===== src/rtl/evp_dispatch_if.sv =====
// evp_dispatch_if: instruction FIFO, evaluator and result FIFO signals of the EVP dispatcher.
interface evp_dispatch_if #(
    parameter int unsigned buffer_size = 1024
);
    localparam int unsigned AW = (buffer_size > 1) ? $clog2(buffer_size) : 1;

    // Instruction FIFO side
    logic          instr_empty;
    logic [31:0]   instr_data;
    logic          instr_rd_en;
    // Evaluator side
    logic          start_evp;
    logic          rst_instr;
    logic [2:0]    A;
    logic [15:0]   x;
    logic [AW-1:0] rd_addr_data;
    logic          done_evp;
    logic [31:0]   evp_result;
    logic [31:0]   evp_status;
    logic [AW-1:0] rd_addr_data_updated;
    // Result FIFO side
    logic          out_full;
    logic [31:0]   out_data;
    logic          out_wr_en;
    // Status
    logic          busy;

    modport master (
        input  instr_empty, instr_data, done_evp, evp_result, evp_status,
               rd_addr_data_updated, out_full,
        output instr_rd_en, start_evp, rst_instr, A, x, rd_addr_data,
               out_data, out_wr_en, busy
    );

    modport slave (
        output instr_empty, instr_data, done_evp, evp_result, evp_status,
               rd_addr_data_updated, out_full,
        input  instr_rd_en, start_evp, rst_instr, A, x, rd_addr_data,
               out_data, out_wr_en, busy
    );
endinterface


===== src/rtl/evp_dispatch.sv =====
// evp_dispatch: pops instructions, drives the polynomial evaluator for EVP requests and
// pushes result/status word pairs to the result FIFO. Owns the persistent read pointer.
module evp_dispatch #(
    parameter int unsigned buffer_size = 1024
) (
    input logic           clk,
    input logic           rst,
    evp_dispatch_if.master bus
);
    localparam int unsigned AW = (buffer_size > 1) ? $clog2(buffer_size) : 1;

    localparam logic [2:0] StIdle   = 3'd0;
    localparam logic [2:0] StFetch  = 3'd1;
    localparam logic [2:0] StDecode = 3'd2;
    localparam logic [2:0] StClear  = 3'd3;
    localparam logic [2:0] StStart  = 3'd4;
    localparam logic [2:0] StWait   = 3'd5;
    localparam logic [2:0] StWrRes  = 3'd6;
    localparam logic [2:0] StWrStat = 3'd7;

    localparam logic [3:0]  OpEvp       = 4'h3;
    localparam logic [31:0] StatIllegal = 32'h0000_0003;

    logic [2:0]    state_q, state_d;
    logic [22:0]   instr_q, instr_d;    // {opcode, A, x}; reserved bits are never stored
    logic [2:0]    a_q, a_d;
    logic [15:0]   x_q, x_d;
    logic [AW-1:0] rd_ptr_q, rd_ptr_d;
    logic [31:0]   res_q, res_d;
    logic [31:0]   stat_q, stat_d;
    logic          rd_en_q, rd_en_d;
    logic          start_q, start_d;
    logic          rst_instr_q, rst_instr_d;
    logic [31:0]   out_data_q, out_data_d;
    logic          wr_en_q, wr_en_d;
    logic          busy_q, busy_d;

    // Next-state and next-output decode; every output is a register, so each transition
    // also loads the output values for the state being entered. out_full is therefore
    // sampled the cycle before the corresponding push strobe.
    always_comb begin
        state_d     = state_q;
        instr_d     = instr_q;
        a_d         = a_q;
        x_d         = x_q;
        rd_ptr_d    = rd_ptr_q;
        res_d       = res_q;
        stat_d      = stat_q;
        out_data_d  = out_data_q;
        rd_en_d     = 1'b0;
        start_d     = 1'b0;
        rst_instr_d = 1'b1;
        wr_en_d     = 1'b0;

        case (state_q)
            StIdle: begin
                // A pop strobe raised last cycle moves us on; never pop twice.
                if (rd_en_q) begin
                    state_d = StFetch;
                end else if (!bus.instr_empty) begin
                    rd_en_d = 1'b1;
                end
            end
            StFetch: begin
                instr_d = {bus.instr_data[31:25], bus.instr_data[15:0]};
                state_d = StDecode;
            end
            StDecode: begin
                if (instr_q[22:19] == OpEvp) begin
                    a_d         = instr_q[18:16];
                    x_d         = instr_q[15:0];
                    rst_instr_d = 1'b0;
                    state_d     = StClear;
                end else begin
                    res_d      = 32'd0;
                    stat_d     = StatIllegal;
                    out_data_d = 32'd0;
                    wr_en_d    = !bus.out_full;
                    state_d    = StWrRes;
                end
            end
            StClear: begin
                start_d = 1'b1;
                state_d = StStart;
            end
            StStart: begin
                state_d = StWait;
            end
            StWait: begin
                if (bus.done_evp) begin
                    res_d      = bus.evp_result;
                    stat_d     = bus.evp_status;
                    rd_ptr_d   = bus.rd_addr_data_updated;
                    out_data_d = bus.evp_result;
                    wr_en_d    = !bus.out_full;
                    state_d    = StWrRes;
                end
            end
            StWrRes: begin
                // wr_en_q set means the result word is being pushed this cycle.
                if (wr_en_q) begin
                    out_data_d = stat_q;
                    wr_en_d    = !bus.out_full;
                    state_d    = StWrStat;
                end else begin
                    out_data_d = res_q;
                    wr_en_d    = !bus.out_full;
                end
            end
            StWrStat: begin
                if (wr_en_q) begin
                    rd_en_d = !bus.instr_empty;
                    state_d = StIdle;
                end else begin
                    out_data_d = stat_q;
                    wr_en_d    = !bus.out_full;
                end
            end
            default: state_d = StIdle;
        endcase

        busy_d = (state_d != StIdle);
    end

    // State and registered outputs with synchronous reset.
    always_ff @(posedge clk) begin
        if (rst) begin
            state_q     <= StIdle;
            instr_q     <= '0;
            a_q         <= '0;
            x_q         <= '0;
            rd_ptr_q    <= '0;
            res_q       <= '0;
            stat_q      <= 32'hFFFF_FFFF;
            rd_en_q     <= 1'b0;
            start_q     <= 1'b0;
            rst_instr_q <= 1'b1;
            out_data_q  <= '0;
            wr_en_q     <= 1'b0;
            busy_q      <= 1'b0;
        end else begin
            state_q     <= state_d;
            instr_q     <= instr_d;
            a_q         <= a_d;
            x_q         <= x_d;
            rd_ptr_q    <= rd_ptr_d;
            res_q       <= res_d;
            stat_q      <= stat_d;
            rd_en_q     <= rd_en_d;
            start_q     <= start_d;
            rst_instr_q <= rst_instr_d;
            out_data_q  <= out_data_d;
            wr_en_q     <= wr_en_d;
            busy_q      <= busy_d;
        end
    end

    assign bus.instr_rd_en  = rd_en_q;
    assign bus.start_evp    = start_q;
    assign bus.rst_instr    = rst_instr_q;
    assign bus.A            = a_q;
    assign bus.x            = x_q;
    assign bus.rd_addr_data = rd_ptr_q;
    assign bus.out_data     = out_data_q;
    assign bus.out_wr_en    = wr_en_q;
    assign bus.busy         = busy_q;
endmodule


===== src/flat_wrapper.sv =====
// flat-port wrapper written by rule: the top's interface ports become plain ports
module evp_dispatch_flat 
#(
    parameter int unsigned buffer_size = 1024
)
  (clk, rst, bus_instr_empty, bus_instr_data, bus_done_evp, bus_evp_result, bus_evp_status, bus_rd_addr_data_updated, bus_out_full, bus_instr_rd_en, bus_start_evp, bus_rst_instr, bus_A, bus_x, bus_rd_addr_data, bus_out_data, bus_out_wr_en, bus_busy);
  evp_dispatch_if #(.buffer_size(buffer_size)) bus_i ();
  input logic clk;
  input logic rst;
  input wire logic [$bits(bus_i.instr_empty)-1:0] bus_instr_empty;
  input wire logic [$bits(bus_i.instr_data)-1:0] bus_instr_data;
  input wire logic [$bits(bus_i.done_evp)-1:0] bus_done_evp;
  input wire logic [$bits(bus_i.evp_result)-1:0] bus_evp_result;
  input wire logic [$bits(bus_i.evp_status)-1:0] bus_evp_status;
  input wire logic [$bits(bus_i.rd_addr_data_updated)-1:0] bus_rd_addr_data_updated;
  input wire logic [$bits(bus_i.out_full)-1:0] bus_out_full;
  output wire logic [$bits(bus_i.instr_rd_en)-1:0] bus_instr_rd_en;
  output wire logic [$bits(bus_i.start_evp)-1:0] bus_start_evp;
  output wire logic [$bits(bus_i.rst_instr)-1:0] bus_rst_instr;
  output wire logic [$bits(bus_i.A)-1:0] bus_A;
  output wire logic [$bits(bus_i.x)-1:0] bus_x;
  output wire logic [$bits(bus_i.rd_addr_data)-1:0] bus_rd_addr_data;
  output wire logic [$bits(bus_i.out_data)-1:0] bus_out_data;
  output wire logic [$bits(bus_i.out_wr_en)-1:0] bus_out_wr_en;
  output wire logic [$bits(bus_i.busy)-1:0] bus_busy;
  assign bus_i.instr_empty = bus_instr_empty;
  assign bus_i.instr_data = bus_instr_data;
  assign bus_i.done_evp = bus_done_evp;
  assign bus_i.evp_result = bus_evp_result;
  assign bus_i.evp_status = bus_evp_status;
  assign bus_i.rd_addr_data_updated = bus_rd_addr_data_updated;
  assign bus_i.out_full = bus_out_full;
  assign bus_instr_rd_en = bus_i.instr_rd_en;
  assign bus_start_evp = bus_i.start_evp;
  assign bus_rst_instr = bus_i.rst_instr;
  assign bus_A = bus_i.A;
  assign bus_x = bus_i.x;
  assign bus_rd_addr_data = bus_i.rd_addr_data;
  assign bus_out_data = bus_i.out_data;
  assign bus_out_wr_en = bus_i.out_wr_en;
  assign bus_busy = bus_i.busy;
  evp_dispatch #(.buffer_size(buffer_size)) u_core (.clk(clk), .rst(rst), .bus(bus_i));
endmodule

===== config.mk =====
export PLATFORM = asap7
export DESIGN_NAME = evp_dispatch_flat
export DESIGN_NICKNAME = d
export VERILOG_FILES = /design/src/rtl/evp_dispatch_if.sv /design/src/rtl/evp_dispatch.sv /design/src/flat_wrapper.sv
export SDC_FILE = /design/constraint.sdc
export NUM_CORES = 1
export LEC_CHECK = 0
export ABC_AREA = 0
export ABC_CLOCK_PERIOD_IN_PS = 968
export BUFFER_PORTS_ARGS = -buffer_cell BUFx2_ASAP7_75t_R
export CAP_MARGIN = 5
export CORE_MARGIN = 1.2
export CORE_UTILIZATION = 45
export CORNER = WC
export CTS_CLUSTER_DIAMETER = 20
export DETAILED_ROUTE_END_ITERATION = 8
export MAX_ROUTING_LAYER = M5
export PLACE_DENSITY = 0.68
export SKIP_LAST_GASP = 1
export SLEW_MARGIN = 20
export SYNTH_ARGS = -nofsm -noshare
export SYNTH_HDL_FRONTEND = slang
export SYNTH_SLANG_ARGS = --single-unit

===== constraint.sdc =====
# times in ps, capacitances in fF
create_clock -name clk -period 968 [get_ports clk]
set_input_delay 193.6 -clock clk [delete_from_list [all_inputs] [get_ports clk]]
set_output_delay 193.6 -clock clk [all_outputs]
set_load 2 [all_outputs]

==> key figures, run 1 <==
Synthesis
  – Area fraction in compound gates after synthesis: 29.64%
  – Asr flop ratio synth: 0%
  – Syn_nets: 1069
  – Post-synthesis adder-cell area fraction: 0%
  – Post-Synthesis Cells: 958
  – Xor-xnor portion of the synthesized cell area: 0.1334%
  – Post-synthesis simple-gate area fraction: 14.69%
  – Synth unique cells: 26
  – Post-synth top area cell: DFFHQNx1
  – Synth warnings: 1
  – Main combinational cell family by area after synthesis: compound AO/OA/AOI/OAI gates
  – Sequential share of the synthesized area: 37.84%
  – Top area cells in the synthesized netlist: DFFHQNx1 (38%), OA211x2 (15%), BUFx2 (7.2%), AO211x2 (6.4%), INVx1 (5.8%)
  – Mapped Area: 120.2 sq um
  – Ys flop type: DFFHQNx1
  – Avg Inst Size Synth: 0.1255 sq um
  – Post-synth top area share: 37.84%
  – FF+latch count, synth: 156

Pwr
  – Leakage: 1750 nW
  – Switching power: 0.0001907 W
  – Sequential share of power: 40.0%
  – Internal: 0.0004091 W
  – Comb pwr share: 36.1%
  – Net Sw Frac: 31.70%
  – Pwr Density: 4596 mW/mm^2
  – Peak VDD IR: 1.734 mV
  – Clock power frac: 23.9%

Floorplanning
  – Die ar.: 351.3 sq um
  – Core outline area: 258.9 sq um
  – IO Pins: 177
  – Rows: 59
  – DIE HEIGHT: 18.74 um
  – Die X: 18.74 um
  – Starting density of the core: 46.43%

Timing
  – Slew of the pin with the lowest slew margin: 239.0 ps
  – Fin crit period: 674.8 ps
  – Fin Clk Skew: 8.446 ps
  – # setup viols final: 0
  – Total Neg Setup Slack: 0 ps
  – Slew Limit Fails: 0
  – FMAX: 1.482 GHz
  – Final Hold Viols: 0
  – Worst relative slew slack: 25.30%
  – Unrepaired setup endpoints after global routing: false
  – Final worst-path cycle share: 69.71%

Drt
  – WL per Instance: 2.387 um
  – Drt drc: 0
  – Via Count: 8488
  – Final ANT Viol Nets: 0
  – Drt pass-1 iters: 4
  – Via density per instance: 7.585
  – Final WL: 2.671 mm
  – Initial drt markers: 275

Finish
  – Final instance area: 130.9 sq um
  – Multi-input logic area: 53.46 sq um
  – Area delta synth->final: 8.878%
  – Nets: 1099
  – Register area: 45.52 sq um
  – Number of antenna diodes: 0
  – Share of post-route cells with drive strength above 1: 45.15%
  – Fillers: 1378
  – Post-Layout Cell Count: 1119

Critical path
  – Critical path launch point type: flip-flop
  – Worst EP required: 1070 ps
  – Cell family with most CP delay: compound AO/OA/AOI/OAI gates
  – Worst r2r src: u_core.state_q[0]
  – CP Class: flip-flop to flip-flop
  – Worst r2r path cells: 5
  – Slowest stage delay, CP: 152 ps
  – Worst flop-to-flop path endpoint: u_core.bus.out_data[9]
  – CP max stage cell: DFFHQNx1
  – FF-to-FF setup slack: 293 ps
  – Crit path cell chain: NOR2x2 > AO32x2 > AOI21x1 > BUFx2 > OA211x2
  – CP Buf/Inv Count: 1
  – WP data arrival: 776 ps
  – Worst Setup End Kind: flip-flop
  – Worst Path Max Fanout: 18
  – Crit path depth: 5

Clock network
  – Number of CTS-inserted buffers: 17
  – Clk root buf: BUFx4
  – Clk buf depth: 2
  – H-tree levels: 4
  – CTS tree: done
  – PostCTS Resize Cnt: 0
  – CTS clock-pin slew for the worst setup and hold paths: 25 ps
  – Setup Buffers After CTS: 0
  – Post-CTS Hold Buffers: 0
  – Worst skew pair latency: 126 ps
  – CTS Sinks: 156

Status
  – Status: finished, final reports clean

Global route
  – Vias in the first global route: 7608
  – First-pass GRT wire length: 4.076 mm
  – Largest net degree at the start of global routing: 91
  – Total track usage: 11.81%
  – GRT overflow: 0

Place
  – Inst Count DP: 1081
  – IO Port Bufs: 167
  – DPL Wire Length: 1.683 mm
  – RePlAce Congestion: 0.5853
  – Cell Area, Placed: 123.3 sq um

Run
  – Number of max-cap violations: 0

Min path
  – WHS Path Cells: 2
  – HP Start: u_core.stat_q[1]
  – Hold endpoint: u_core.stat_q[1]
  – Hold Path Class: flip-flop to flip-flop
-- per-stage QoR --
stage               hold WS, ps  util, %   power, W  setup slack [ps]
floorplan                 107.3        -  0.0004523             519.3
detailed placement        110.9    47.62  0.0004590             303.8
global placement          110.1    47.47  0.0004573             305.8
global route              107.0    50.55  0.0006213             275.9
CTS                       110.9    50.11  0.0006003             301.9
finish                    110.7    50.55  0.0006015             293.2
-- worst register-to-register path, delay by kind of cell, from the launching register on --
family / cells / stage delay, ps
AND/OR/NAND/NOR: 1 / 77
buffers and inverters: 1 / 109
AO/OA/AOI/OAI: 3 / 314
flip-flops: 1 / 152
-- cell type report --
type                            instances  area share, %
Multi-Input combinational cell        462          40.85
Sequential cell                       156          34.78
Timing Repair Buffer                  191          11.44
Tap cell                              118          2.629
Clock buffer                           19          3.063
Inverter                              160          5.380
Clock inverter                         13          1.860
-- cell usage in the layout (no fill, tap or decap), types with 3 or more instances in the layout --
master / Yosys / layout
DFFHQNx1: 156 / 155
AO221x1: 32 / 32
INVx5: 0 / 3
BUFx3: 55 / 5
AND2x2: 5 / 5
AO21x1: 17 / 17
AO211x2: 33 / 33
OA21x2: 34 / 34
BUFx6f: 3 / 3
BUFx2: 119 / 177
AND3x1: 3 / 3
AND4x1: 66 / 66
NAND2x1: 25 / 25
NOR2x1: 35 / 35
BUFx10: 0 / 18
OR3x1: 49 / 49
OA211x2: 150 / 150
INVx6: 0 / 3
INVx1: 160 / 159
-- worst max-delay path by stage --
stage | to | start
floorplan | u_core.bus.out_data[10] | bus_done_evp
global placement | u_core.bus.out_data[21] | u_core.state_q[0]
detailed placement | u_core.bus.out_data[15] | u_core.state_q[0]
CTS | u_core.bus.out_data[6] | u_core.state_q[0]
global route | u_core.bus.out_data[7] | u_core.state_q[1]
finish | u_core.bus.out_data[9] | u_core.state_q[0]
-- routing by layer --
metal	wire, um	up-vias	track usage (%)	part of all wire [%]
M7	0	-	-	0
M6	0	0	-	0
M5	115	0	2.694	4.3
M4	285	101	3.990	11
M3	1177	525	16.41	44
M2	1093	4545	21.59	41
M1	-	3317	-	-
-- synth_stat cells, drive strengths merged (2+ instances only) --
cell type,n
AOI211,2
AO221,32
OR4,2
NOR2,36
OAI21,2
OR3,49
AO211,33
INV,160
AND4,66
OR2,2
OA211,150
AND3,3
NAND2,25
OA21,34
BUF,180
AO21,17
DFFHQN,156
AND2,5
-- power groups by stage --
stage          sequential [W]  clock (W)  combinational [W]
6_report             0.000241   0.000144           0.000217
5_1_grt              0.000243   0.000150           0.000229
4_1_cts              0.000241   0.000145           0.000215
3_5_place_dp         0.000246          0           0.000213
3_3_place_gp         0.000246          0           0.000211
2_1_floorplan        0.000239          0           0.000213
-- registers in the layout (all words and copies together), names as in the netlist --
name,flops
u_core.bus.out_data,32
u_core.res_q,32
u_core.stat_q,32
u_core.instr_q,23
u_core.bus.x,16
u_core.bus.rd_addr_data,10
u_core.bus.A,3
u_core.state_q,3
u_core.bus.busy,1
u_core.bus.instr_rd_en,1
u_core.bus.out_wr_en,1
u_core.bus.rst_instr,1
u_core.bus.start_evp,1
-- logic make-up after synthesis --
group           Yosys count
xor+xnor                  1
buf+inv                 340
simple gates            189
flops                   156
compound gates          272
(Power assumes the default switching activity.)
==> run 2, diff against run 1 <==
--- a/config.mk
+++ b/config.mk
@@ -5,8 +5,8 @@
 export SDC_FILE = /design/constraint.sdc
 export NUM_CORES = 1
 export LEC_CHECK = 0
-export ABC_AREA = 0
-export ABC_CLOCK_PERIOD_IN_PS = 968
+export ABC_AREA = 1
+export ABC_CLOCK_PERIOD_IN_PS = 640
 export BUFFER_PORTS_ARGS = -buffer_cell BUFx2_ASAP7_75t_R
 export CAP_MARGIN = 5
 export CORE_MARGIN = 1.2
@@ -15,7 +15,7 @@
 export CTS_CLUSTER_DIAMETER = 20
 export DETAILED_ROUTE_END_ITERATION = 8
 export MAX_ROUTING_LAYER = M5
-export PLACE_DENSITY = 0.68
+export PLACE_DENSITY = 0.69
 export SKIP_LAST_GASP = 1
 export SLEW_MARGIN = 20
 export SYNTH_ARGS = -nofsm -noshare
==> constraint.sdc (replaced) <==
# times in ps, capacitances in fF
create_clock -name clk -period 640 [get_ports clk]
set_input_delay 128 -clock clk [delete_from_list [all_inputs] [get_ports clk]]
set_output_delay 128 -clock clk [all_outputs]
set_load 2 [all_outputs]
==> run 2 against run 1 <==
Hold slack got worse by 80 ps. Fmax is 21% higher. Power grew 61%. Clock power increased by 52%. Wire length decreased by 16%. Register-to-register slack worse by 210 ps. Cell count increased by 1.1%. Sequential share of layout area shrank 0.45 points. Largest cell class unchanged.
==> key figures, run 2 <==
Clock network
  – CTS clock-pin slew for the worst setup and hold paths: 29 ps
  – Post-CTS Hold Buffers: 0
  – PostCTS Resize Cnt: 0
  – H-tree levels: 4
  – CTS tree: done
  – Setup Buffers After CTS: 0
  – CTS Sinks: 156
  – Worst skew pair latency: 128 ps
  – Clk root buf: BUFx4
  – Clk buf depth: 2
  – Number of CTS-inserted buffers: 17

Synthesis
  – Sequential share of the synthesized area: 39.93%
  – Top area cells in the synthesized netlist: DFFHQNx1 (40%), NOR2x1 (10%), OAI21x1 (10%), AOI21x1 (6.9%), AND3x1 (5.1%)
  – Area fraction in compound gates after synthesis: 24.73%
  – Avg Inst Size Synth: 0.1292 sq um
  – Mapped Area: 113.9 sq um
  – Xor-xnor portion of the synthesized cell area: 0%
  – Synth unique cells: 25
  – Post-synth top area cell: DFFHQNx1
  – Asr flop ratio synth: 0%
  – Main combinational cell family by area after synthesis: simple AND/OR/NAND/NOR gates
  – FF+latch count, synth: 156
  – Ys flop type: DFFHQNx1
  – Post-synthesis adder-cell area fraction: 0%
  – Syn_nets: 993
  – Synth warnings: 1
  – Most frequent cell after synthesis: DFFHQNx1
  – Post-synth top area share: 39.93%
  – Post-Synthesis Cells: 882
  – Post-synthesis simple-gate area fraction: 26.24%
  – Synth cell count leaders: DFFHQNx1 (156), NOR2x1 (134), OAI21x1 (98)

Floorplanning
  – Rows: 58
  – Die ar.: 335.3 sq um
  – Die X: 18.31 um
  – Core outline area: 247.8 sq um
  – IO Pins: 177
  – DIE HEIGHT: 18.31 um
  – Starting density of the core: 45.98%

Global route
  – First-pass GRT wire length: 3.611 mm
  – GRT overflow: 0
  – Largest net degree at the start of global routing: 64
  – Vias in the first global route: 7137
  – Total track usage: 10.65%

Status
  – Status: finished, final reports clean

Min path
  – Hold Path Class: input port to flip-flop
  – HP Start: bus_instr_empty

Finish
  – Nets: 1113
  – Final instance area: 132.6 sq um
  – Multi-input logic area: 58.06 sq um
  – Fillers: 1316
  – Register area: 45.52 sq um
  – Most frequent cells in the layout: BUFx2 (176), DFFHQNx1 (155), NOR2x1 (134), OAI21x1 (98), INVx1 (74)
  – Commonest non-fill, non-tap cell in the layout: BUFx2
  – Area delta synth->final: 16.41%
  – Number of antenna diodes: 0
  – Share of post-route cells with drive strength above 1: 29.75%

Pwr
  – Peak VDD IR: 2.420 mV
  – Leakage: 1729 nW
  – Pwr Density: 7293 mW/mm^2

Place
  – RePlAce Congestion: 0.5814
  – DPL Wire Length: 1.536 mm
  – IO Port Bufs: 167
  – Place WS: 95.25 ps
  – Cell Area, Placed: 124.5 sq um

Timing
  – Slew of the pin with the lowest slew margin: 259.5 ps
  – Worst relative slew slack: 18.89%
  – Final WS setup: 81.70 ps
  – Fin Clk Skew: 11.45 ps
  – Fin crit period: 558.3 ps
  – FMAX: 1.791 GHz
  – Final Hold Viols: 0
  – # setup viols final: 0
  – Slew Limit Fails: 0
  – Total Neg Setup Slack: 0 ps
  – Final worst-path cycle share: 87.23%
  – Unrepaired setup endpoints after global routing: false

Drt
  – Drt pass-1 iters: 4
  – Final WL: 2.244 mm
  – Drt drc: 0
  – WL per Instance: 1.984 um
  – Via Count: 7529
  – Via density per instance: 6.657
  – Initial drt markers: 161
  – Final ANT Viol Nets: 0

Critical path
  – CP max stage cell: DFFHQNx1
  – WP data arrival: 659 ps
  – Cell family with most CP delay: simple AND/OR/NAND/NOR gates
  – Worst r2r src: u_core.state_q[0]
  – CP Class: flip-flop to flip-flop
  – Slowest stage delay, CP: 130 ps
  – Worst Setup End Kind: flip-flop
  – Worst EP required: 740 ps
  – Critical path launch point type: flip-flop
  – Crit path cell chain: INVx1 > NOR3x1 > NAND2x2 > NAND3x2 > BUFx6f > AND2x2 > NOR2x1
  – Worst Path Max Fanout: 25
  – Critical path origin: u_core.state_q[0]
  – CP Buf/Inv Count: 2

Run
  – Number of max-cap violations: 0
==> run 2: changes by cell type after synthesis, moves of 36 or more <==
cell	delta
OA211x2	-132
NOR2x1	+99
OAI21x1	+96
INVx1	-85
AND4x1	-66
AOI21x1	+66
AND3x1	+64
BUFx2	-49
OR3x1	-48
BUFx3	-41
AO21x1	+36
==> run 2: final cells by class <==
| type | instances | share of cell area, % |
|---|---|---|
| clock buffers | 17 | 2.540 |
| inverters | 77 | 2.595 |
| repair buffers | 190 | 10.84 |
| multi-input cells | 560 | 43.78 |
| well taps | 116 | 2.551 |
| flip-flops and latches | 156 | 34.33 |
| clock inverters | 15 | 3.364 |
==> run 2: where the power goes <==
part,switching [W],internal (W),total [W],leakage (nW)
Sequential,0.0000458,0.000360,0.000406,431
Clock,0.000114,0.000104,0.000219,110
Combinational,0.000188,0.000153,0.000342,1190
==> run 2: final timing paths <==
| kind | to | slack, ps | cells past startpoint |
|---|---|---|---|
| max | u_core.bus.out_data[8] | 82 | 7 |
| min | u_core.bus.instr_rd_en | 31 | 3 |
| max reg2reg | u_core.bus.out_data[8] | 82 | 7 |
| min reg2reg | u_core.bus.x[13] | 73 | 1 |
==> run 2: kinds of logic after synthesis <==
kind of cell | after synthesis
AOI/OAI and AO/OA | 255
buffers and inverters | 166
DFF | 156
and+or+nand+nor | 305
==> run 2: routing by layer <==
metal  GRT usage [%]  routed length (um)  up-vias
M3             14.42                 984      339
M2             19.50                 953     3980
M6                 -                   0        0
M5             2.746                  96        0
M1                 -                   -     3112
M4             3.723                 209       98
M7                 -                   0        -
==> run 2: tightest hold or removal path, stage by stage <==
cell and delay [ps]:
BUFx2 19, NOR2x1 11, AND3x1 23
==> run 2: metrics by stage <==
step	util, %	power, W	hold WS (ps)	cells
after floorplan	-	0.0007152	77.39	882
after global placement	50.26	0.0007582	78.75	1097
after detailed placement	50.26	0.0007608	79.46	1097
after CTS	53.42	0.0009749	27.56	1129
after global routing	53.52	0.001003	24.26	1131
final	53.52	0.0009671	30.58	1131
